## src/rtl/mem_port_arbiter_if.sv

```systemverilog
// ============================================================================
// Module   : mem_port_arbiter_if
// Function : fetch, data and shared-memory bus signals of the port arbiter.
// Revision : 1.0 - initial release
// ============================================================================
`timescale 1ns/1ps
`default_nettype none

interface mem_port_arbiter_if;
  logic        if_req;
  logic [31:0] if_addr;
  logic [31:0] if_rdata;
  logic        if_valid;
  logic        dm_load;
  logic        dm_store;
  logic [31:0] dm_addr;
  logic [31:0] dm_wdata;
  logic [31:0] dm_rdata;
  logic        dm_valid;
  logic        stall;
  logic        mem_req;
  logic        mem_we;
  logic [31:0] mem_addr;
  logic [31:0] mem_wdata;
  logic [31:0] mem_rdata;
  logic        mem_ack;

  // Arbiter side
  modport slave (
    input  if_req, if_addr, dm_load, dm_store, dm_addr, dm_wdata, mem_rdata, mem_ack,
    output if_rdata, if_valid, dm_rdata, dm_valid, stall,
           mem_req, mem_we, mem_addr, mem_wdata
  );

  // Pipeline / memory side
  modport master (
    output if_req, if_addr, dm_load, dm_store, dm_addr, dm_wdata, mem_rdata, mem_ack,
    input  if_rdata, if_valid, dm_rdata, dm_valid, stall,
           mem_req, mem_we, mem_addr, mem_wdata
  );
endinterface

`default_nettype wire

```

## src/rtl/mem_port_arbiter.sv

```systemverilog
// ============================================================================
// Module   : mem_port_arbiter
// Function : shares one single-port memory between instruction fetch and
//            data access, data first with a bounded fetch-starvation window.
// Revision : 1.0 - initial release
// ============================================================================
`timescale 1ns/1ps
`default_nettype none

module mem_port_arbiter #(
  parameter int IF_STARVE_MAX = 4
) (
  input  logic               clk,
  input  logic               reset,
  mem_port_arbiter_if.slave  bus
);

  localparam logic [3:0] c_starve_max = 4'(IF_STARVE_MAX);

  typedef enum logic [1:0] {
    IDLE    = 2'd0,
    BUSY_IF = 2'd1,
    BUSY_DM = 2'd2
  } state_t;

  state_t      r_state;
  state_t      w_state_nxt;
  logic        w_grant_if;
  logic        w_grant_dm;
  logic        w_done;
  logic        w_dm_req;
  logic        w_if_first;

  logic [3:0]  r_starve_cnt;
  logic        r_dm_is_load;
  logic        r_mem_req;
  logic        r_mem_we;
  logic [31:0] r_mem_addr;
  logic [31:0] r_mem_wdata;
  logic [31:0] r_if_rdata;
  logic [31:0] r_dm_rdata;
  logic        r_if_valid;
  logic        r_dm_valid;

  assign w_dm_req   = bus.dm_load | bus.dm_store;
  // Fetch only jumps the queue once data has won IF_STARVE_MAX times in a row
  assign w_if_first = bus.if_req & (~w_dm_req | (r_starve_cnt == c_starve_max));

  always_ff @(posedge clk or negedge reset) begin
    if (!reset) r_state <= IDLE;
    else        r_state <= w_state_nxt;
  end

  always_comb begin
    w_state_nxt = r_state;
    w_grant_if  = 1'b0;
    w_grant_dm  = 1'b0;
    w_done      = 1'b0;
    case (r_state)
      IDLE: begin
        if (w_if_first) begin
          w_grant_if  = 1'b1;
          w_state_nxt = BUSY_IF;
        end else if (w_dm_req) begin
          w_grant_dm  = 1'b1;
          w_state_nxt = BUSY_DM;
        end
      end
      BUSY_IF, BUSY_DM: begin
        if (bus.mem_ack) begin
          w_done      = 1'b1;
          w_state_nxt = IDLE;
        end
      end
      default: w_state_nxt = IDLE;
    endcase
  end

  always_ff @(posedge clk or negedge reset) begin
    if (!reset) begin
      r_starve_cnt <= 4'd0;
      r_dm_is_load <= 1'b0;
      r_mem_req    <= 1'b0;
      r_mem_we     <= 1'b0;
      r_mem_addr   <= 32'h0000_0000;
      r_mem_wdata  <= 32'h0000_0000;
      r_if_rdata   <= 32'h0000_0000;
      r_dm_rdata   <= 32'h0000_0000;
      r_if_valid   <= 1'b0;
      r_dm_valid   <= 1'b0;
    end else begin
      r_if_valid <= 1'b0;
      r_dm_valid <= 1'b0;
      if (w_grant_if) begin
        r_mem_req    <= 1'b1;
        r_mem_we     <= 1'b0;
        r_mem_addr   <= bus.if_addr;
        r_starve_cnt <= 4'd0;
      end
      if (w_grant_dm) begin
        // A simultaneous load and store is serviced as a store
        r_mem_req    <= 1'b1;
        r_mem_we     <= bus.dm_store;
        r_mem_addr   <= bus.dm_addr;
        r_mem_wdata  <= bus.dm_wdata;
        r_dm_is_load <= ~bus.dm_store;
        if (bus.if_req && (r_starve_cnt < c_starve_max))
          r_starve_cnt <= r_starve_cnt + 4'd1;
      end
      if (w_done) begin
        r_mem_req <= 1'b0;
        r_mem_we  <= 1'b0;
        if (r_state == BUSY_IF) begin
          r_if_rdata <= bus.mem_rdata;
          r_if_valid <= 1'b1;
        end else begin
          r_dm_valid <= 1'b1;
          if (r_dm_is_load) r_dm_rdata <= bus.mem_rdata;
        end
      end
    end
  end

  assign bus.mem_req   = r_mem_req;
  assign bus.mem_we    = r_mem_we;
  assign bus.mem_addr  = r_mem_addr;
  assign bus.mem_wdata = r_mem_wdata;
  assign bus.if_rdata  = r_if_rdata;
  assign bus.if_valid  = r_if_valid;
  assign bus.dm_rdata  = r_dm_rdata;
  assign bus.dm_valid  = r_dm_valid;
  assign bus.stall     = (w_dm_req & ~r_dm_valid) | (bus.if_req & ~r_if_valid);

endmodule

`default_nettype wire

```

## src/flat_wrapper.sv

```systemverilog
// flat-port wrapper written by rule: the top's interface ports become plain ports
module mem_port_arbiter_flat 
#(
  parameter int IF_STARVE_MAX = 4
)
  (clk, reset, bus_if_req, bus_if_addr, bus_dm_load, bus_dm_store, bus_dm_addr, bus_dm_wdata, bus_mem_rdata, bus_mem_ack, bus_if_rdata, bus_if_valid, bus_dm_rdata, bus_dm_valid, bus_stall, bus_mem_req, bus_mem_we, bus_mem_addr, bus_mem_wdata);
  mem_port_arbiter_if bus_i ();
  input  logic clk;
  input  logic reset;
  input wire logic [$bits(bus_i.if_req)-1:0] bus_if_req;
  input wire logic [$bits(bus_i.if_addr)-1:0] bus_if_addr;
  input wire logic [$bits(bus_i.dm_load)-1:0] bus_dm_load;
  input wire logic [$bits(bus_i.dm_store)-1:0] bus_dm_store;
  input wire logic [$bits(bus_i.dm_addr)-1:0] bus_dm_addr;
  input wire logic [$bits(bus_i.dm_wdata)-1:0] bus_dm_wdata;
  input wire logic [$bits(bus_i.mem_rdata)-1:0] bus_mem_rdata;
  input wire logic [$bits(bus_i.mem_ack)-1:0] bus_mem_ack;
  output wire logic [$bits(bus_i.if_rdata)-1:0] bus_if_rdata;
  output wire logic [$bits(bus_i.if_valid)-1:0] bus_if_valid;
  output wire logic [$bits(bus_i.dm_rdata)-1:0] bus_dm_rdata;
  output wire logic [$bits(bus_i.dm_valid)-1:0] bus_dm_valid;
  output wire logic [$bits(bus_i.stall)-1:0] bus_stall;
  output wire logic [$bits(bus_i.mem_req)-1:0] bus_mem_req;
  output wire logic [$bits(bus_i.mem_we)-1:0] bus_mem_we;
  output wire logic [$bits(bus_i.mem_addr)-1:0] bus_mem_addr;
  output wire logic [$bits(bus_i.mem_wdata)-1:0] bus_mem_wdata;
  assign bus_i.if_req = bus_if_req;
  assign bus_i.if_addr = bus_if_addr;
  assign bus_i.dm_load = bus_dm_load;
  assign bus_i.dm_store = bus_dm_store;
  assign bus_i.dm_addr = bus_dm_addr;
  assign bus_i.dm_wdata = bus_dm_wdata;
  assign bus_i.mem_rdata = bus_mem_rdata;
  assign bus_i.mem_ack = bus_mem_ack;
  assign bus_if_rdata = bus_i.if_rdata;
  assign bus_if_valid = bus_i.if_valid;
  assign bus_dm_rdata = bus_i.dm_rdata;
  assign bus_dm_valid = bus_i.dm_valid;
  assign bus_stall = bus_i.stall;
  assign bus_mem_req = bus_i.mem_req;
  assign bus_mem_we = bus_i.mem_we;
  assign bus_mem_addr = bus_i.mem_addr;
  assign bus_mem_wdata = bus_i.mem_wdata;
  mem_port_arbiter #(.IF_STARVE_MAX(IF_STARVE_MAX)) u_core (.clk(clk), .reset(reset), .bus(bus_i));
endmodule
```

## config.mk

```make
export PLATFORM = asap7
export DESIGN_NAME = mem_port_arbiter_flat
export DESIGN_NICKNAME = d
export VERILOG_FILES = /design/src/rtl/mem_port_arbiter_if.sv /design/src/rtl/mem_port_arbiter.sv /design/src/flat_wrapper.sv
export SDC_FILE = /design/constraint.sdc
export NUM_CORES = 1
export LEC_CHECK = 0
export BUFFER_PORTS_ARGS = -buffer_cell BUFx4_ASAP7_75t_R
export CAP_MARGIN = 0
export CORE_AREA = 1 1 16.1 16.3
export CORNER = TC
export CTS_BUF_LIST = BUFx4_ASAP7_75t_R
export CTS_CLUSTER_DIAMETER = 30
export DETAILED_ROUTE_END_ITERATION = 7
export DIE_AREA = 0 0 17.1 17.3
export HOLD_SLACK_MARGIN = 12.0
export PLACE_DENSITY = 0.67
export SYNTH_ARGS = -nofsm -noshare
export SYNTH_HDL_FRONTEND = slang
export SYNTH_SLANG_ARGS = --single-unit
export TNS_END_PERCENT = 100
```

## constraint.sdc

```tcl
# times in ps, capacitances in fF
create_clock -name clk -period 620 [get_ports clk]
set_input_delay 62 -clock clk [delete_from_list [all_inputs] [get_ports clk]]
set_output_delay 62 -clock clk [all_outputs]
set_load 1 [all_outputs]
```

## asap7_excerpts/config.mk

```make
# Some lines of asap7/config.mk
# A value set with ?= is a default, which the design's own settings replace.
export DONT_USE_CELLS          = *x1p*_ASAP7* *xp*_ASAP7*
export DONT_USE_CELLS          += SDF* ICG*
export MIN_ROUTING_LAYER       ?= M2
export MIN_CLK_ROUTING_LAYER   ?= M4
export MAX_ROUTING_LAYER       ?= M7
```

## asap7_excerpts/tech.lef

```lef
# Some lines of asap7/lef/asap7_tech_1x_201209.lef
LAYER M1
  TYPE ROUTING ;
  DIRECTION VERTICAL ;
  PITCH 0.036 ;
  WIDTH 0.018 ;
END M1
LAYER M2
  TYPE ROUTING ;
  DIRECTION HORIZONTAL ;
  WIDTH 0.018 ;
  PITCH 0.045 0.036 ;
END M2
LAYER M3
  TYPE ROUTING ;
  DIRECTION VERTICAL ;
  PITCH 0.036 ;
  WIDTH 0.018 ;
END M3
LAYER M4
  TYPE ROUTING ;
  DIRECTION HORIZONTAL ;
  PITCH 0.048 ;
  WIDTH 0.024 ;
END M4
LAYER M5
  TYPE ROUTING ;
  DIRECTION VERTICAL ;
  PITCH 0.048 ;
  WIDTH 0.024 ;
END M5
LAYER M6
  TYPE ROUTING ;
  DIRECTION HORIZONTAL ;
  PITCH 0.064 ;
  WIDTH 0.032 ;
END M6
LAYER M7
  TYPE ROUTING ;
  DIRECTION VERTICAL ;
  PITCH 0.064 ;
  WIDTH 0.032 ;
  TYPE ROUTING ;
  DIRECTION VERTICAL ;
END M7
# Some lines of asap7/lef/asap7sc7p5t_28_R_1x_220121a.lef
SITE asap7sc7p5t
  CLASS CORE ;
  SIZE 0.054 BY 0.270 ;
END asap7sc7p5t
```

## asap7_excerpts/setRC.tcl

```tcl
# Some lines of asap7/setRC.tcl
# Resistance in kohm and capacitance in fF, per um of wire. Final timing uses extracted values instead.
set_layer_rc -layer M2 -resistance 4.62311E-02 -capacitance 1.84542E-01
set_layer_rc -layer M3 -resistance 3.63251E-02 -capacitance 1.53955E-01
set_layer_rc -layer M4 -resistance 2.03083E-02 -capacitance 1.89434E-01
set_layer_rc -layer M5 -resistance 1.93005E-02 -capacitance 1.71593E-01
set_layer_rc -layer M6 -resistance 1.18619E-02 -capacitance 1.76146E-01
set_layer_rc -layer M7 -resistance 1.25311E-02 -capacitance 1.47030E-01
set_wire_rc -signal -resistance 3.23151E-02 -capacitance 1.73323E-01
set_wire_rc -clock -resistance 5.13971E-02 -capacitance 1.44549E-01
```

## asap7_excerpts/cells.lib

```liberty
/* Excerpt of the cell library that the flow read, with its values unchanged. It holds, for a
   selection of cell families, the type with the most instances after synthesis of the first run. It
   also covers part of the worst setup path after synthesis of the first run. Delay tables are given
   for some arcs of that path, cut to the rows and columns near its slews and loads. Of an arc's
   conditions, only those that set its delay on the path are kept. Further tables are examples, with
   their first few index points only. Units and nominal conditions, the same in each file, are given
   once. Other cells, attributes and tables are omitted. */
/* asap7/lib/NLDM/asap7sc7p5t_INVBUF_RVT_TT_nldm_220122.lib.gz */
library (asap7sc7p5t_INVBUF_RVT_TT_nldm_211120) {
  delay_model : table_lookup;
  capacitive_load_unit (1,ff);
  leakage_power_unit : "1pW";
  time_unit : "1ps";
  voltage_unit : "1V";
  nom_temperature : 25;
  nom_voltage : 0.7;
  operating_conditions (PVT_0P7V_25C) {
    process : 1;
    temperature : 25;
    voltage : 0.7;
  }
  lu_table_template (delay_template_7x7_x1) {
    variable_1 : input_net_transition;
    variable_2 : total_output_net_capacitance;
  }
  cell (INVx1_ASAP7_75t_R) {
    area : 0.04374;
    leakage_power () {
      value : 51.1588;
    }
    pin (Y) {
      direction : output;
      function : "!A";
      max_capacitance : 46.08;
      timing () {
        related_pin : "A";
        timing_sense : negative_unate;
        timing_type : combinational;
        cell_fall (delay_template_7x7_x1) {
          index_1 ("10, 20, 40, 80");
          index_2 ("2.88, 5.76, 11.52");
          values ( \
            "14.8368, 24.1492, 42.761", \
            "18.4017, 27.697, 46.399", \
            "24.5832, 35.049, 53.655", \
            "33.1966, 47.1425, 68.0362" \
          );
        }
      }
    }
    pin (A) {
      direction : input;
      capacitance : 0.619928;
    }
  }
}
/* asap7/lib/NLDM/asap7sc7p5t_OA_RVT_TT_nldm_211120.lib.gz */
library (asap7sc7p5t_OA_RVT_TT_nldm_211120) {
  lu_table_template (delay_template_7x7_x1) {
    variable_1 : input_net_transition;
    variable_2 : total_output_net_capacitance;
  }
  power_lut_template (power_template_7x7_x1) {
    variable_1 : input_transition_time;
    variable_2 : total_output_net_capacitance;
  }
  cell (OA21x2_ASAP7_75t_R) {
    area : 0.10206;
    leakage_power () {
      value : 177.822;
    }
    pin (Y) {
      direction : output;
      function : "(A1 * B) + (A2 * B)";
      max_capacitance : 92.16;
      internal_power () {
        related_pin : "B";
        when : "(!A1 * A2)";
        rise_power (power_template_7x7_x1) {
          index_1 ("5, 10, 20");
          index_2 ("1.44, 2.88, 5.76");
          values ( \
            "0.171632, 0.179926, 0.188341", \
            "0.167973, 0.176017, 0.184647", \
            "0.163838, 0.167562, 0.176935" \
          );
        }
      }
    }
    pin (A1) {
      direction : input;
      capacitance : 0.554684;
    }
    pin (A2) {
      direction : input;
      capacitance : 0.584891;
    }
    pin (B) {
      direction : input;
      capacitance : 0.572654;
    }
  }
  cell (OAI21x1_ASAP7_75t_R) {
    area : 0.11664;
    pin (Y) {
      direction : output;
      function : "(!A1 * !A2) + (!B)";
      max_capacitance : 46.08;
      timing () {
        related_pin : "B";
        timing_sense : negative_unate;
        timing_type : combinational;
        when : "(!A1 * A2)";
        cell_rise (delay_template_7x7_x1) {
          index_1 ("10, 20");
          index_2 ("0.72, 1.44, 2.88");
          values ( \
            "7.60253, 9.22537, 12.1412", \
            "10.0604, 12.2765, 15.8883" \
          );
        }
      }
    }
    pin (A1) {
      direction : input;
      capacitance : 1.1124;
    }
    pin (A2) {
      direction : input;
      capacitance : 0.952497;
    }
    pin (B) {
      direction : input;
      capacitance : 1.25069;
    }
  }
}
/* asap7/lib/NLDM/asap7sc7p5t_SEQ_RVT_TT_nldm_220123.lib */
library (asap7sc7p5t_SEQ_RVT_TT_nldm_220123) {
  lu_table_template (delay_template_7x7) {
    variable_1 : input_net_transition;
    variable_2 : total_output_net_capacitance;
  }
  power_lut_template (passive_power_template_7x1) {
    variable_1 : input_transition_time;
  }
  cell (DFFASRHQNx1_ASAP7_75t_R) {
    area : 0.37908;
    leakage_power () {
      value : 288.555;
    }
    pin (QN) {
      direction : output;
      function : "IQN";
      max_capacitance : 46.08;
      timing () {
        related_pin : "CLK";
        timing_sense : non_unate;
        timing_type : rising_edge;
        cell_fall (delay_template_7x7) {
          index_1 ("5, 10, 20");
          index_2 ("1.44, 2.88");
          values ( \
            "58.133, 67.2161", \
            "59.8579, 68.9454", \
            "63.2169, 72.3062" \
          );
        }
      }
    }
    pin (CLK) {
      direction : input;
      capacitance : 0.462899;
      internal_power () {
        when : "(!D * !RESETN * !SETN * !QN)";
        rise_power (passive_power_template_7x1) {
          index_1 ("5, 10, 20");
          values ( \
            "0.267014, 0.264108, 0.259228" \
          );
        }
      }
    }
    pin (D) {
      direction : input;
      capacitance : 0.561679;
    }
    pin (RESETN) {
      direction : input;
      capacitance : 0.73979;
    }
    pin (SETN) {
      direction : input;
      capacitance : 1.07945;
    }
    ff (IQN,IQNN) {
      clear : "!SETN";
      clocked_on : "CLK";
      next_state : "!D";
      preset : "!RESETN";
    }
  }
}
/* asap7/lib/NLDM/asap7sc7p5t_SIMPLE_RVT_TT_nldm_211120.lib.gz */
library (asap7sc7p5t_SIMPLE_RVT_TT_nldm_211120) {
  lu_table_template (delay_template_7x7_x1) {
    variable_1 : input_net_transition;
    variable_2 : total_output_net_capacitance;
  }
  cell (NAND2x1_ASAP7_75t_R) {
    area : 0.08748;
    leakage_power () {
      value : 91.2355;
    }
    pin (Y) {
      direction : output;
      function : "(!A) + (!B)";
      max_capacitance : 46.08;
    }
    pin (A) {
      direction : input;
      capacitance : 0.990183;
    }
    pin (B) {
      direction : input;
      capacitance : 0.990331;
    }
  }
  cell (OR3x1_ASAP7_75t_R) {
    area : 0.08748;
    pin (Y) {
      direction : output;
      function : "(A) + (B) + (C)";
      max_capacitance : 46.08;
      timing () {
        related_pin : "A";
        timing_sense : positive_unate;
        timing_type : combinational;
        cell_rise (delay_template_7x7_x1) {
          index_1 ("20, 40");
          index_2 ("2.88, 5.76");
          values ( \
            "26.7486, 38.197", \
            "30.6284, 42.1631" \
          );
        }
      }
    }
    pin (A) {
      direction : input;
      capacitance : 0.591509;
    }
    pin (B) {
      direction : input;
      capacitance : 0.553062;
    }
    pin (C) {
      direction : input;
      capacitance : 0.553348;
    }
  }
}
```

# After elaboration in Yosys (flattened, before gate mapping)
# Cells that the tools add are included.
[word_totals] reg_bits=139 word_cells=63
[op_classes] add_sub_neg=1 order_cmp=1 eq_ne=5 mux=26 bitwise=11 n_reduce_logical=8
[ops] op="2-to-1 mux 32 bit" count=2
[ops] op="2-to-1 mux 1 bit" count=17
[ops] op="2-to-1 mux 4 bit" count=3
[ops] op="2-to-1 mux 2 bit" count=3
[ops] op="inverter 1 bit" count=5
[ops] op="adder 4 x 1 -> 4 bit (second input constant)" count=1
[ops] op="equality test 4 x 3 -> 1 bit (second input constant)" count=1
[ops] op="less-than comparator 4 x 3 -> 1 bit (second input constant)" count=1
[ops] op="one-hot mux 2 bit (2 select lines)" count=1
[ops] op="AND reduction 2 bit" count=2
[ops] op="AND 1 bit" count=3
[ops] op="inequality test 3 x 1 -> 1 bit (second input constant)" count=1
[ops] op="OR 1 bit" count=3
[ops] op="AND reduction 3 bit" count=1
[ops] op="nonzero test 3 bit" count=1
[ops] op="equality test 2 x 1 -> 1 bit (second input constant)" count=1
[ops] op="equality test 2 bit (second input constant)" count=1
[ops] op="logical NOT 2 bit" count=1
[ops] op="inequality test 2 bit (second input constant)" count=1
[ops] op="nonzero test 2 bit" count=1
[ops] op="OR reduction 2 bit" count=1
[ops] op="logical AND 1 bit" count=1

# Depth between registers and ports, before layout
# Gate-level depths: netlist of the first run.
[logic_depth] word_depth=9 depth_mapped=7 ltp_nobuf=5

# Worst setup path before layout of the first run
# No wires, ideal clock.
[synth_path] path_type="flip-flop to flip-flop" start="reg u_core.r_state[1]" end="reg u_core.r_mem_we, in the netlist u_core.bus.mem_we" setup_time_ps=25.7 arrival_ps=226.4 required_ps=594.3 slack_ps=368.0 stages_incl_launch_ff=7 period_less_slack_ps=252.0 cell_sequence="DFFASRHQNx1 > INVx1 > OR3x1 > INVx1 > BUFx3 > OR4x1 > OAI21x1"
[synth_between] elab_chain_cells=4 elab_cells_between_ends=10 cone_classes="2 x eq/ne; 5 x mux; 3 x reduce/logical"
[synth_lines] element="from (decl)" line="mem_port_arbiter.sv:26" rtl="state_t r_state;"
[synth_lines] element="from (signal assigned)" line="mem_port_arbiter.sv:51" rtl="else r_state <= w_state_nxt;"
[synth_lines] element="equality test 2 bit (tied with other cells)" line="mem_port_arbiter.sv:59" rtl="case (r_state)"
[synth_lines] element="OR reduction 2 bit / 2-to-1 mux 1 bit (equally long branches)" line="mem_port_arbiter.sv:59"
[synth_lines] element="2-to-1 mux 1 bit (on tied branches)" line="mem_port_arbiter.sv:59, mem_port_arbiter.sv:100"
[synth_lines] element="nonzero test 3 bit (no source line) / 2-to-1 mux 1 bit (equally long branches)"
[synth_lines] element="to (signal assigned)" line="mem_port_arbiter.sv:103" rtl="r_mem_we <= bus.dm_store;"
[synth_lines] element="to (decl)" line="mem_port_arbiter.sv:37" rtl="logic r_mem_we;"
# Several ways; a longest one is shown, not always the timed one.
# A chain may end at the register's enable or synchronous reset.

# Final worst setup path of the first run
[layout_path] start="reg u_core.r_state[0]" end="reg u_core.r_mem_addr[8], in the netlist u_core.bus.mem_addr[8]"
[layout_between] elab_chain_cells=3 elab_cells_between_ends=5 cone_classes="3 x mux; 2 x reduce/logical"
[layout_lines] element="logical NOT 2 bit (*)" line="mem_port_arbiter.sv:59"
[layout_lines] element="2-to-1 mux 1 bit" line="mem_port_arbiter.sv:59"
[layout_lines] element="2-to-1 mux 32 bit / nonzero test 2 bit (equally long branches)"
[layout_lines] element="to (signal assigned)" line="mem_port_arbiter.sv:97" rtl="r_mem_addr <= bus.if_addr;"
[layout_lines] element="to (signal assigned)" line="mem_port_arbiter.sv:104" rtl="r_mem_addr <= bus.dm_addr;"
[layout_lines] element="to (decl)" line="mem_port_arbiter.sv:38" rtl="logic [31:0] r_mem_addr;"
# Mark *: on every way between the ends. The rest lies on a longest branch, timed or not.

# The excerpt's cells in the synthesized netlist of the first run
[synth_cells_by_type] cell="INVx1" count=141 area_um2=6.167
[synth_cells_by_type] cell="DFFASRHQNx1" count=139 area_um2=52.692
[synth_cells_by_type] cell="OA21x2" count=68 area_um2=6.940
[synth_cells_by_type] cell="NAND2x1" count=35 area_um2=3.062
[synth_cells_by_type] cell="OR3x1" count=33 area_um2=2.887
[synth_cells_by_type] cell="OAI21x1" count=5 area_um2=0.583
[synth_cells_by_type] cell="types not in the excerpt (21)" count=152 area_um2=16.490
[synth_cells_by_type] cell="total" count=573 area_um2=88.821

# Worst setup path after synthesis of the first run, arc by arc
# No wires, ideal clock.
[synth_path_start] path_type="flip-flop to flip-flop" launch_clock_arrival_ps=0.0
[synth_arcs] cell="DFFASRHQNx1" arc="CLK to QN" edges="rise to fall" input_transition_ps=0.0 fanout=5 load_fF=2.77 arc_delay_ps=64.8 out_arrival_ps=64.8
[synth_arcs] cell="INVx1" arc="A to Y" edges="fall to rise" input_transition_ps=37.4 fanout=3 load_fF=1.77 arc_delay_ps=21.7 out_arrival_ps=86.5
[synth_arcs] cell="OR3x1" arc="A to Y" edges="rise to rise" input_transition_ps=25.2 fanout=6 load_fF=3.26 arc_delay_ps=29.3 out_arrival_ps=115.8
[synth_arcs] cell="INVx1" arc="A to Y" edges="rise to fall" input_transition_ps=31.7 fanout=8 load_fF=4.33 arc_delay_ps=27.1 out_arrival_ps=142.8
[synth_arcs] cell="BUFx3" arc="A to Y" edges="fall to fall" input_transition_ps=34.5 fanout=10 load_fF=5.85 arc_delay_ps=32.8 out_arrival_ps=175.6
[synth_arcs] cell="OR4x1" arc="C to Y" edges="fall to fall" input_transition_ps=18.2 fanout=1 load_fF=1.25 arc_delay_ps=41.7 out_arrival_ps=217.3
[synth_arcs] cell="OAI21x1" arc="B to Y" edges="fall to rise" input_transition_ps=17.9 fanout=1 load_fF=0.56 arc_delay_ps=9.1 out_arrival_ps=226.4
[synth_capture] arrival_ps=226.4 required_ps=594.3 slack_ps=368.0

==> flow_results.xml, run 1 <==
<?xml version="1.0" encoding="UTF-8"?>
<metrics>
  <group name="sta">
    <metric name="period_needed" unit="ps">400</metric>
    <metric name="finalSetupViolCount" unit="">0</metric>
    <metric name="tightestPinTransition" unit="ps">262</metric>
    <metric name="final-max-slew-violation-count" unit="">0</metric>
    <metric name="setup-tns-final" unit="ps">0</metric>
    <metric name="layout_worst_path_cycle_share" unit="%">64.5</metric>
    <metric name="finClkSkew" unit="ps">4.71</metric>
    <metric name="worst_slew_margin_rel" unit="%">18.1</metric>
    <metric name="unrepaired_setup_endpoints_after_global_routing" unit="">false</metric>
    <metric name="max_freq" unit="MHz">2500</metric>
    <metric name="hold_viol" unit="">0</metric>
  </group>
  <group name="run_status">
    <metric name="status" unit="">completed</metric>
  </group>
  <group name="cells_and_area">
    <metric name="share_of_post_route_cells_with_drive_strength_above_1" unit="%">46.6</metric>
    <metric name="syn2layout_area_growth" unit="%">43.5</metric>
    <metric name="final_core_utilization" unit="%">56.0</metric>
    <metric name="number_of_nets_at_the_end_of_the_flow" unit="">1126</metric>
    <metric name="fillers" unit="">1222</metric>
    <metric name="antenna_cells_inserted" unit="">0</metric>
  </group>
  <group name="synth">
    <metric name="synth_top_cells_by_area" unit="">DFFASRHQNx1_ASAP7_75t_R 59%, OA21x2_ASAP7_75t_R 7.8%, INVx1_ASAP7_75t_R 6.9%</metric>
    <metric name="post-synth-top-area-cell" unit="">DFFASRHQNx1_ASAP7_75t_R</metric>
    <metric name="ys.warnings.count" unit="">1</metric>
    <metric name="synth.ff_latch_count" unit="">139</metric>
    <metric name="synth_flop_cell" unit="">DFFASRHQNx1_ASAP7_75t_R</metric>
    <metric name="sequential_area_share_after_synthesis" unit="%">59.3</metric>
    <metric name="number_of_instances_in_the_synthesized_netlist" unit="">573</metric>
    <metric name="synth.most_common_cell" unit="">INVx1_ASAP7_75t_R</metric>
    <metric name="netlist_area" unit="sq um">88.8</metric>
    <metric name="avgSynthCellArea" unit="sq um">0.155</metric>
    <metric name="synth_cell_types" unit="">27</metric>
    <metric name="synthTopCellsByCount" unit="">141 x INVx1_ASAP7_75t_R, 139 x DFFASRHQNx1_ASAP7_75t_R, 68 x OA21x2_ASAP7_75t_R, 35 x NAND2x1_ASAP7_75t_R, 33 x OR3x1_ASAP7_75t_R</metric>
    <metric name="async_flop_share" unit="%">100</metric>
    <metric name="synth_top_cell_area_share" unit="%">59.3</metric>
  </group>
  <group name="cts">
    <metric name="path_clk_slew" unit="ps">22</metric>
    <metric name="number_of_buffers_created_by_cts" unit="">17</metric>
    <metric name="clk-insertion-delay-late" unit="ps">74</metric>
    <metric name="root_buffer" unit="">BUFx4_ASAP7_75t_R</metric>
    <metric name="cts.path.max_buffers" unit="">2</metric>
    <metric name="tritoncts" unit="">built</metric>
    <metric name="cts_htree_levels" unit="">4</metric>
    <metric name="cts.sinks" unit="">139</metric>
  </group>
  <group name="power_and_ir_drop">
    <metric name="ir_drop" unit="uV">2560</metric>
    <metric name="power_leakage" unit="nW">92.2</metric>
    <metric name="cellPowerDensity" unit="nW/um^2">10400</metric>
  </group>
  <group name="setup_path">
    <metric name="cpMaxStageDelayCell" unit="">NOR2x2_ASAP7_75t_R</metric>
    <metric name="sort_of_element_at_the_start_of_the_critical_path" unit="">flop</metric>
    <metric name="crit_fanout" unit="">66</metric>
    <metric name="timing.critical_path.slowest_cell_delay" unit="ps">111</metric>
    <metric name="timing.critical_path.arrival" unit="ps">466</metric>
    <metric name="path_cells" unit="">AND2x2, NAND2x2, NOR2x2, AO222x2</metric>
    <metric name="timing.setup.critical_path_class" unit="">reg -&gt; reg</metric>
    <metric name="worstSetupEndpointType" unit="">flop</metric>
    <metric name="required" unit="ps">686</metric>
  </group>
  <group name="routing">
    <metric name="drt-pass1-iter-count" unit="">4</metric>
    <metric name="viasPerCell" unit="">6.16</metric>
    <metric name="via_total_after_detailed_routing" unit="">6876</metric>
    <metric name="totalWireLength" unit="mm">2.20</metric>
    <metric name="drt_iter0_drc" unit="">172</metric>
    <metric name="drc_errors" unit="">0</metric>
    <metric name="drtAntennaViolNets" unit="">0</metric>
    <metric name="routed_wl_per_cell" unit="um">1.97</metric>
  </group>
  <group name="global_route">
    <metric name="grt_start_max_net_pins" unit="">99</metric>
    <metric name="grtUsagem2" unit="%">20.3</metric>
    <metric name="overall_overflow_remaining_after_global_route" unit="">0</metric>
    <metric name="track_usage" unit="%">9.01</metric>
    <metric name="grt.busiest_layer" unit="">M2</metric>
    <metric name="use_m4" unit="%">5.77</metric>
    <metric name="m3_track_usage_gr" unit="%">15.2</metric>
    <metric name="grt_first_pass_wirelength" unit="mm">3.40</metric>
    <metric name="first_global_vias" unit="">6361</metric>
  </group>
  <group name="floorplanning">
    <metric name="die-height" unit="um">17.3</metric>
    <metric name="core-area" unit="sq um">228</metric>
    <metric name="placementRows" unit="">56</metric>
    <metric name="floorplan.die_area" unit="sq um">296</metric>
    <metric name="design.portCount" unit="">267</metric>
    <metric name="floorplan.die.width" unit="um">17.1</metric>
    <metric name="initial_core_util" unit="%">39.0</metric>
  </group>
  <group name="place">
    <metric name="portBuffers" unit="">266</metric>
    <metric name="half_perimeter_wire_length_after_placement" unit="mm">1.60</metric>
    <metric name="gp_congestion" unit="">0.559</metric>
  </group>
  <group name="flow_run">
    <metric name="maxCapViolCount" unit="">0</metric>
  </group>
  <group name="worst_hold_path">
    <metric name="holdCritPathClass" unit="">in -&gt; reg</metric>
  </group>
</metrics>
[final timing paths]
| check | startpoint | endpoint | slack, ps | cells after the start |
|---|---|---|---|---|
| setup / recovery | u_core.r_state[0] | u_core.bus.mem_addr[8] | 220 | 4 |
| hold / removal | bus_mem_rdata[17] | u_core.bus.dm_rdata[17] | 18 | 2 |
| setup reg to reg | u_core.r_state[0] | u_core.bus.mem_addr[8] | 220 | 4 |
| hold reg to reg | u_core.r_starve_cnt[2] | u_core.r_starve_cnt[2] | 61 | 1 |
| max in group asynchronous | reset | u_core.bus.if_rdata[22] | 422 | 2 |
| min in group asynchronous | reset | u_core.bus.if_rdata[18] | 23 | 1 |
[per-layer routing]
metal	wire [um]	share of wire [%]	up-vias
M7	0	0	-
M6	1	0.045	0
M5	129	5.9	2
M4	308	14	136
M3	925	42	486
M2	837	38	3711
M1	-	-	2541
[area by class of cell]
type / count / area, sq um / area share [%]
clock inverter: 10 / 0.685 / 0.538
multi-input combinational: 258 / 27.0 / 21.2
clock buffer: 21 / 2.14 / 1.68
sequential: 139 / 52.7 / 41.3
timing repair buffer: 296 / 29.4 / 23.1
tie: 139 / 6.08 / 4.77
inverter: 141 / 6.17 / 4.84
tap: 112 / 3.27 / 2.56
[sequential cells by signal (all words and copies together), names as in the netlist]
register,count
u_core.bus.if_valid,1
u_core.bus.if_rdata,32
u_core.bus.dm_valid,1
u_core.bus.mem_addr,32
u_core.bus.mem_req,1
u_core.bus.dm_rdata,32
u_core.r_state,2
u_core.r_dm_is_load,1
u_core.bus.mem_we,1
u_core.bus.mem_wdata,32
u_core.r_starve_cnt,4
[timing repair]
action | CTS | global route
setup buffers | 0 | 0
endpoints found under the setup margin | 0 | 0
endpoints found under the hold margin | 0 | 25
resized for setup | 0 | 0
hold buffers | 0 | 25
[layout by cell type (no fill, tap or decap)]
| master | Yosys | layout |
|---|---|---|
| AND2x2_ASAP7_75t_R | 32 | 32 |
| AND2x4_ASAP7_75t_R | 1 | 1 |
| AND3x1_ASAP7_75t_R | 3 | 3 |
| AND4x1_ASAP7_75t_R | 2 | 2 |
| AO21x1_ASAP7_75t_R | 30 | 30 |
| AO222x2_ASAP7_75t_R | 32 | 32 |
| AO22x1_ASAP7_75t_R | 1 | 1 |
| AO32x1_ASAP7_75t_R | 2 | 2 |
| AOI211x1_ASAP7_75t_R | 1 | 1 |
| BUFx2_ASAP7_75t_R | 27 | 25 |
| BUFx3_ASAP7_75t_R | 4 | 5 |
| BUFx4_ASAP7_75t_R | 0 | 287 |
| DFFASRHQNx1_ASAP7_75t_R | 139 | 139 |
| INVx1_ASAP7_75t_R | 141 | 141 |
| INVx2_ASAP7_75t_R | 0 | 6 |
| INVx3_ASAP7_75t_R | 0 | 2 |
| INVx4_ASAP7_75t_R | 0 | 1 |
| INVx5_ASAP7_75t_R | 0 | 1 |
| NAND2x1_ASAP7_75t_R | 35 | 35 |
| NAND2x2_ASAP7_75t_R | 1 | 1 |
| NOR2x1_ASAP7_75t_R | 2 | 2 |
| NOR2x2_ASAP7_75t_R | 1 | 1 |
| OA21x2_ASAP7_75t_R | 68 | 68 |
| OA22x2_ASAP7_75t_R | 1 | 1 |
| OAI21x1_ASAP7_75t_R | 5 | 5 |
| OAI22x1_ASAP7_75t_R | 1 | 1 |
| OR2x2_ASAP7_75t_R | 5 | 5 |
| OR3x1_ASAP7_75t_R | 33 | 33 |
| OR4x1_ASAP7_75t_R | 2 | 2 |
| TIEHIx1_ASAP7_75t_R | 1 | 139 |
[per-stage QoR]
step	area, sq um	hold WS [ps]	worst slack, ps	std cells	total power, mW
floorplan	94.9	40.8	368	711	0.902
global placement	123	62.1	226	1060	1.17
detailed placement	123	61.9	225	1060	1.17
CTS	126	12.6	230	1091	1.33
global route	127	12.1	205	1116	1.38
finish	127	18.3	220	1116	1.32
[power breakdown]
group          internal, mW  switching (mW)
logic                 0.389           0.267
registers             0.453          0.0559
clock network        0.0655          0.0941
total                 0.908           0.417
[worst max-delay path, delay by kind of cell, from the launching register on]
kind	cells	cell delay [ps]
and+or+nand+nor	3	210
AOI/OAI and AO/OA	1	77
DFF	1	77
[kinds of logic after synthesis]
group | Yosys count | synth area share, %
DFF | 139 | 59.3
buffers and inverters | 175 | 10.2
and+or+nand+nor | 117 | 11.8
other | 1 | 0.0492
AOI/OAI and AO/OA | 141 | 18.7
Power figures use the tool's default switching activity.
==> run 2, diff against run 1 <==
--- a/config.mk
+++ b/config.mk
@@ -5,16 +5,17 @@
 export SDC_FILE = /design/constraint.sdc
 export NUM_CORES = 1
 export LEC_CHECK = 0
+export ABC_AREA = 1
 export BUFFER_PORTS_ARGS = -buffer_cell BUFx4_ASAP7_75t_R
 export CAP_MARGIN = 0
-export CORE_AREA = 1 1 16.1 16.3
+export CORE_AREA = 1 1 17 17.2
 export CORNER = TC
 export CTS_BUF_LIST = BUFx4_ASAP7_75t_R
 export CTS_CLUSTER_DIAMETER = 30
 export DETAILED_ROUTE_END_ITERATION = 7
-export DIE_AREA = 0 0 17.1 17.3
+export DIE_AREA = 0 0 18 18.2
 export HOLD_SLACK_MARGIN = 12.0
-export PLACE_DENSITY = 0.67
+export PLACE_DENSITY = 0.66
 export SYNTH_ARGS = -nofsm -noshare
 export SYNTH_HDL_FRONTEND = slang
 export SYNTH_SLANG_ARGS = --single-unit
==> constraint.sdc (replaced) <==
# times in ps, capacitances in fF
create_clock -name clk -period 400 [get_ports clk]
set_input_delay 40 -clock clk [delete_from_list [all_inputs] [get_ports clk]]
set_output_delay 40 -clock clk [all_outputs]
set_load 1 [all_outputs]
==> run 2 against run 1 <==
  * Die area grew 11%
  * Design area increased by 22%
  * Count of clock-buffer cells in the layout shrank 2
  * Synthesized cell count rose by 18%
  * Via count grew 22%
  * Maximum frequency rose by 23%
  * Worst hold slack got worse by 2.7 ps
  * Sequential power up 50%
  * Clock power is 57% higher
  * Global-route usage grew 0.60 points
  * Critical endpoint is now u_core.bus.mem_addr[7]
  * Largest cell class unchanged
==> flow_results.xml, run 2 <==
<?xml version="1.0" encoding="UTF-8"?>
<metrics>
  <group name="synth">
    <metric name="async_flop_share" unit="%">100</metric>
    <metric name="synth_cell_types" unit="">27</metric>
    <metric name="synth.most_common_cell" unit="">DFFASRHQNx1_ASAP7_75t_R</metric>
    <metric name="synth_flop_cell" unit="">DFFASRHQNx1_ASAP7_75t_R</metric>
    <metric name="ys.warnings.count" unit="">1</metric>
    <metric name="avgSynthCellArea" unit="sq um">0.149</metric>
    <metric name="number_of_instances_in_the_synthesized_netlist" unit="">678</metric>
    <metric name="synth.ff_latch_count" unit="">139</metric>
    <metric name="sequential_area_share_after_synthesis" unit="%">52.3</metric>
    <metric name="netlist_area" unit="sq um">101</metric>
    <metric name="synth_top_cells_by_area" unit="">DFFASRHQNx1_ASAP7_75t_R 52%, NAND3x1_ASAP7_75t_R 10%, AO21x1_ASAP7_75t_R 8.3%</metric>
    <metric name="synthTopCellsByCount" unit="">139 x DFFASRHQNx1_ASAP7_75t_R, 138 x INVx1_ASAP7_75t_R, 96 x AO21x1_ASAP7_75t_R, 71 x NAND2x1_ASAP7_75t_R, 65 x NAND3x1_ASAP7_75t_R</metric>
    <metric name="synth_top_cell_area_share" unit="%">52.3</metric>
    <metric name="post-synth-top-area-cell" unit="">DFFASRHQNx1_ASAP7_75t_R</metric>
  </group>
  <group name="cells_and_area">
    <metric name="syn2layout_area_growth" unit="%">54.6</metric>
    <metric name="share_of_post_route_cells_with_drive_strength_above_1" unit="%">45.7</metric>
    <metric name="number_of_nets_at_the_end_of_the_flow" unit="">1472</metric>
    <metric name="multiInputGateArea" unit="sq um">36.8</metric>
    <metric name="mostFrequentLayoutCell" unit="">BUFx4_ASAP7_75t_R</metric>
    <metric name="antenna_cells_inserted" unit="">0</metric>
    <metric name="fillers" unit="">1340</metric>
    <metric name="post-route-cell-area" unit="sq um">156</metric>
    <metric name="layout.cells.most_common_list" unit="">285 x BUFx4_ASAP7_75t_R, 261 x BUFx2_ASAP7_75t_R, 139 x DFFASRHQNx1_ASAP7_75t_R, 139 x TIEHIx1_ASAP7_75t_R, 138 x INVx1_ASAP7_75t_R</metric>
    <metric name="final_core_utilization" unit="%">61.4</metric>
    <metric name="area.sequential" unit="sq um">52.7</metric>
  </group>
  <group name="floorplanning">
    <metric name="design.portCount" unit="">267</metric>
    <metric name="core-area" unit="sq um">254</metric>
    <metric name="floorplan.die_area" unit="sq um">328</metric>
    <metric name="floorplan.die.width" unit="um">18</metric>
    <metric name="initial_core_util" unit="%">39.7</metric>
    <metric name="placementRows" unit="">59</metric>
    <metric name="die-height" unit="um">18.2</metric>
  </group>
  <group name="power_and_ir_drop">
    <metric name="power_leakage" unit="nW">111</metric>
    <metric name="ir_drop" unit="uV">5520</metric>
    <metric name="report.power.total" unit="mW">2.26</metric>
    <metric name="cellPowerDensity" unit="nW/um^2">14500</metric>
  </group>
  <group name="global_route">
    <metric name="grt_first_pass_wirelength" unit="mm">4.04</metric>
    <metric name="overall_overflow_remaining_after_global_route" unit="">0</metric>
    <metric name="first_global_vias" unit="">8374</metric>
    <metric name="track_usage" unit="%">9.61</metric>
    <metric name="grt_start_max_net_pins" unit="">86</metric>
  </group>
  <group name="cts">
    <metric name="tritoncts" unit="">built</metric>
    <metric name="root_buffer" unit="">BUFx4_ASAP7_75t_R</metric>
    <metric name="post-cts-setup-buffers" unit="">0</metric>
    <metric name="postCtsHoldBufs" unit="">241</metric>
    <metric name="clk-insertion-delay-late" unit="ps">75</metric>
    <metric name="number_of_buffers_created_by_cts" unit="">17</metric>
    <metric name="path_clk_slew" unit="ps">25</metric>
    <metric name="cts_htree_levels" unit="">4</metric>
    <metric name="cts.sinks" unit="">139</metric>
    <metric name="post_cts.resized_instances" unit="">0</metric>
    <metric name="cts.path.max_buffers" unit="">2</metric>
  </group>
  <group name="setup_path">
    <metric name="critPathLaunch" unit="">u_core.r_starve_cnt[2]</metric>
    <metric name="timing.setup.critical_path_class" unit="">reg -&gt; reg</metric>
    <metric name="path_cells" unit="">INVx2, NAND2x2, OAI21x1, AND2x2, BUFx6f, NAND3x1, NAND3x1, BUFx2</metric>
    <metric name="cpMaxStageDelayCell" unit="">DFFASRHQNx1_ASAP7_75t_R</metric>
    <metric name="required" unit="ps">457</metric>
    <metric name="timing.critical_path.arrival" unit="ps">383</metric>
    <metric name="worstSetupEndpointType" unit="">flop</metric>
    <metric name="crit_fanout" unit="">20</metric>
    <metric name="timing.critical_path.slowest_cell_delay" unit="ps">71</metric>
    <metric name="r2r-start" unit="">u_core.r_starve_cnt[2]</metric>
    <metric name="sort_of_element_at_the_start_of_the_critical_path" unit="">flop</metric>
    <metric name="cpMostUsedCell" unit="">NAND3x1_ASAP7_75t_R</metric>
  </group>
  <group name="routing">
    <metric name="drt-pass1-iter-count" unit="">3</metric>
    <metric name="m3_wirelength_from_detailed_routing" unit="mm">1.34</metric>
    <metric name="totalWireLength" unit="mm">2.59</metric>
    <metric name="viasPerCell" unit="">5.73</metric>
    <metric name="drc_errors" unit="">0</metric>
    <metric name="drt_iter0_drc" unit="">181</metric>
    <metric name="wl_m2" unit="um">863</metric>
    <metric name="drtAntennaViolNets" unit="">0</metric>
    <metric name="routed_wl_per_cell" unit="um">1.76</metric>
    <metric name="m4WireLength" unit="um">234</metric>
    <metric name="via_total_after_detailed_routing" unit="">8411</metric>
  </group>
  <group name="sta">
    <metric name="unrepaired_setup_endpoints_after_global_routing" unit="">false</metric>
    <metric name="hold_viol" unit="">0</metric>
    <metric name="finClkSkew" unit="ps">5.96</metric>
    <metric name="max_freq" unit="MHz">3070</metric>
    <metric name="worst_slack" unit="ps">74.3</metric>
    <metric name="period_needed" unit="ps">326</metric>
    <metric name="setup-tns-final" unit="ps">0</metric>
    <metric name="worst_slew_margin_rel" unit="%">31.6</metric>
    <metric name="layout_worst_path_cycle_share" unit="%">81.4</metric>
    <metric name="final-max-slew-violation-count" unit="">0</metric>
    <metric name="finalSetupViolCount" unit="">0</metric>
    <metric name="tightestPinTransition" unit="ps">219</metric>
  </group>
  <group name="place">
    <metric name="pre_cts_ws" unit="ps">102</metric>
    <metric name="gp_congestion" unit="">0.546</metric>
    <metric name="portBuffers" unit="">266</metric>
    <metric name="half_perimeter_wire_length_after_placement" unit="mm">1.76</metric>
    <metric name="post_dp_cell_area" unit="sq um">134</metric>
  </group>
  <group name="flow_run">
    <metric name="maxCapViolCount" unit="">0</metric>
  </group>
  <group name="worst_hold_path">
    <metric name="hold_start" unit="">bus_if_req</metric>
    <metric name="holdCritPathClass" unit="">in -&gt; reg</metric>
  </group>
  <group name="run_status">
    <metric name="status" unit="">completed</metric>
  </group>
</metrics>
==> run 2: cell count changes in the layout (fill, tap and decap cells not counted), moves of 5 or more <==
cell | before | now
AO21x1_ASAP7_75t_R | 30 | 96
NAND3x1_ASAP7_75t_R | 0 | 65
NOR2x1_ASAP7_75t_R | 2 | 35
OA21x2_ASAP7_75t_R | 68 | 1
OR2x2_ASAP7_75t_R | 5 | 0
AND3x1_ASAP7_75t_R | 3 | 34
OR3x1_ASAP7_75t_R | 33 | 4
NAND2x1_ASAP7_75t_R | 35 | 71
BUFx2_ASAP7_75t_R | 25 | 261
AO222x2_ASAP7_75t_R | 32 | 0
==> run 2: critical path: cells and delay by family (launching register included) <==
kind | cells | cell delay (ps)
and+or+nand+nor | 4 | 114
buffers and inverters | 3 | 88
DFF | 1 | 71
AOI/OAI and AO/OA | 1 | 17
==> run 2: path summary, 6_finish.rpt <==
check,endpoint,slack [ps],cells past startpoint
setup / recovery,u_core.bus.mem_addr[7],74,8
hold / removal,u_core.r_starve_cnt[2],16,3
setup reg to reg,u_core.bus.mem_addr[7],74,8
min in group asynchronous,u_core.bus.if_rdata[17],18,3
hold reg to reg,u_core.bus.mem_req,67,1
max in group asynchronous,u_core.bus.mem_addr[27],255,4
==> run 2: final cells by class <==
| cell class | count | area share [%] |
|---|---|---|
| inverter | 144 | 4.11 |
| tap | 118 | 2.21 |
| clock buffer | 19 | 1.24 |
| timing repair buffer | 540 | 30.5 |
| sequential | 139 | 33.8 |
| tie | 139 | 3.90 |
| multi-input combinational | 357 | 23.6 |
| clock inverter | 11 | 0.580 |
==> run 2: cell families (layout without fill, tap and decap cells) <==
logic type	count (synthesis)	after routing	share of synthesized area, %
flip-flops	139	139	52.3
buffers and inverters	181	714	11.2
AND/OR/NAND/NOR	248	248	26.5
AO/OA/AOI/OAI	109	109	9.98
other	1	139	0.0434
==> run 2: layer usage <==
layer | track usage (%) | share of wire [%]
M7 | 0 | 0
M6 | 0 | 0
M5 | 3.51 | 5.8
M4 | 3.50 | 9.0
M3 | 20.9 | 52
M2 | 19.0 | 33
==> run 2: power breakdown <==
group          switching [mW]  total [mW]  internal, mW
logic                   0.579        1.25         0.667
clock network           0.154       0.251        0.0969
registers              0.0864       0.761         0.675
total                   0.819        2.26          1.44
==> run 2: per-stage QoR <==
stage	hold slack (ps)	instances
2_1_floorplan	18.8	816
3_3_place_gp	67.9	1176
3_5_place_dp	66.7	1176
4_1_cts	12.0	1447
5_1_grt	12.1	1467
6_report	15.6	1467
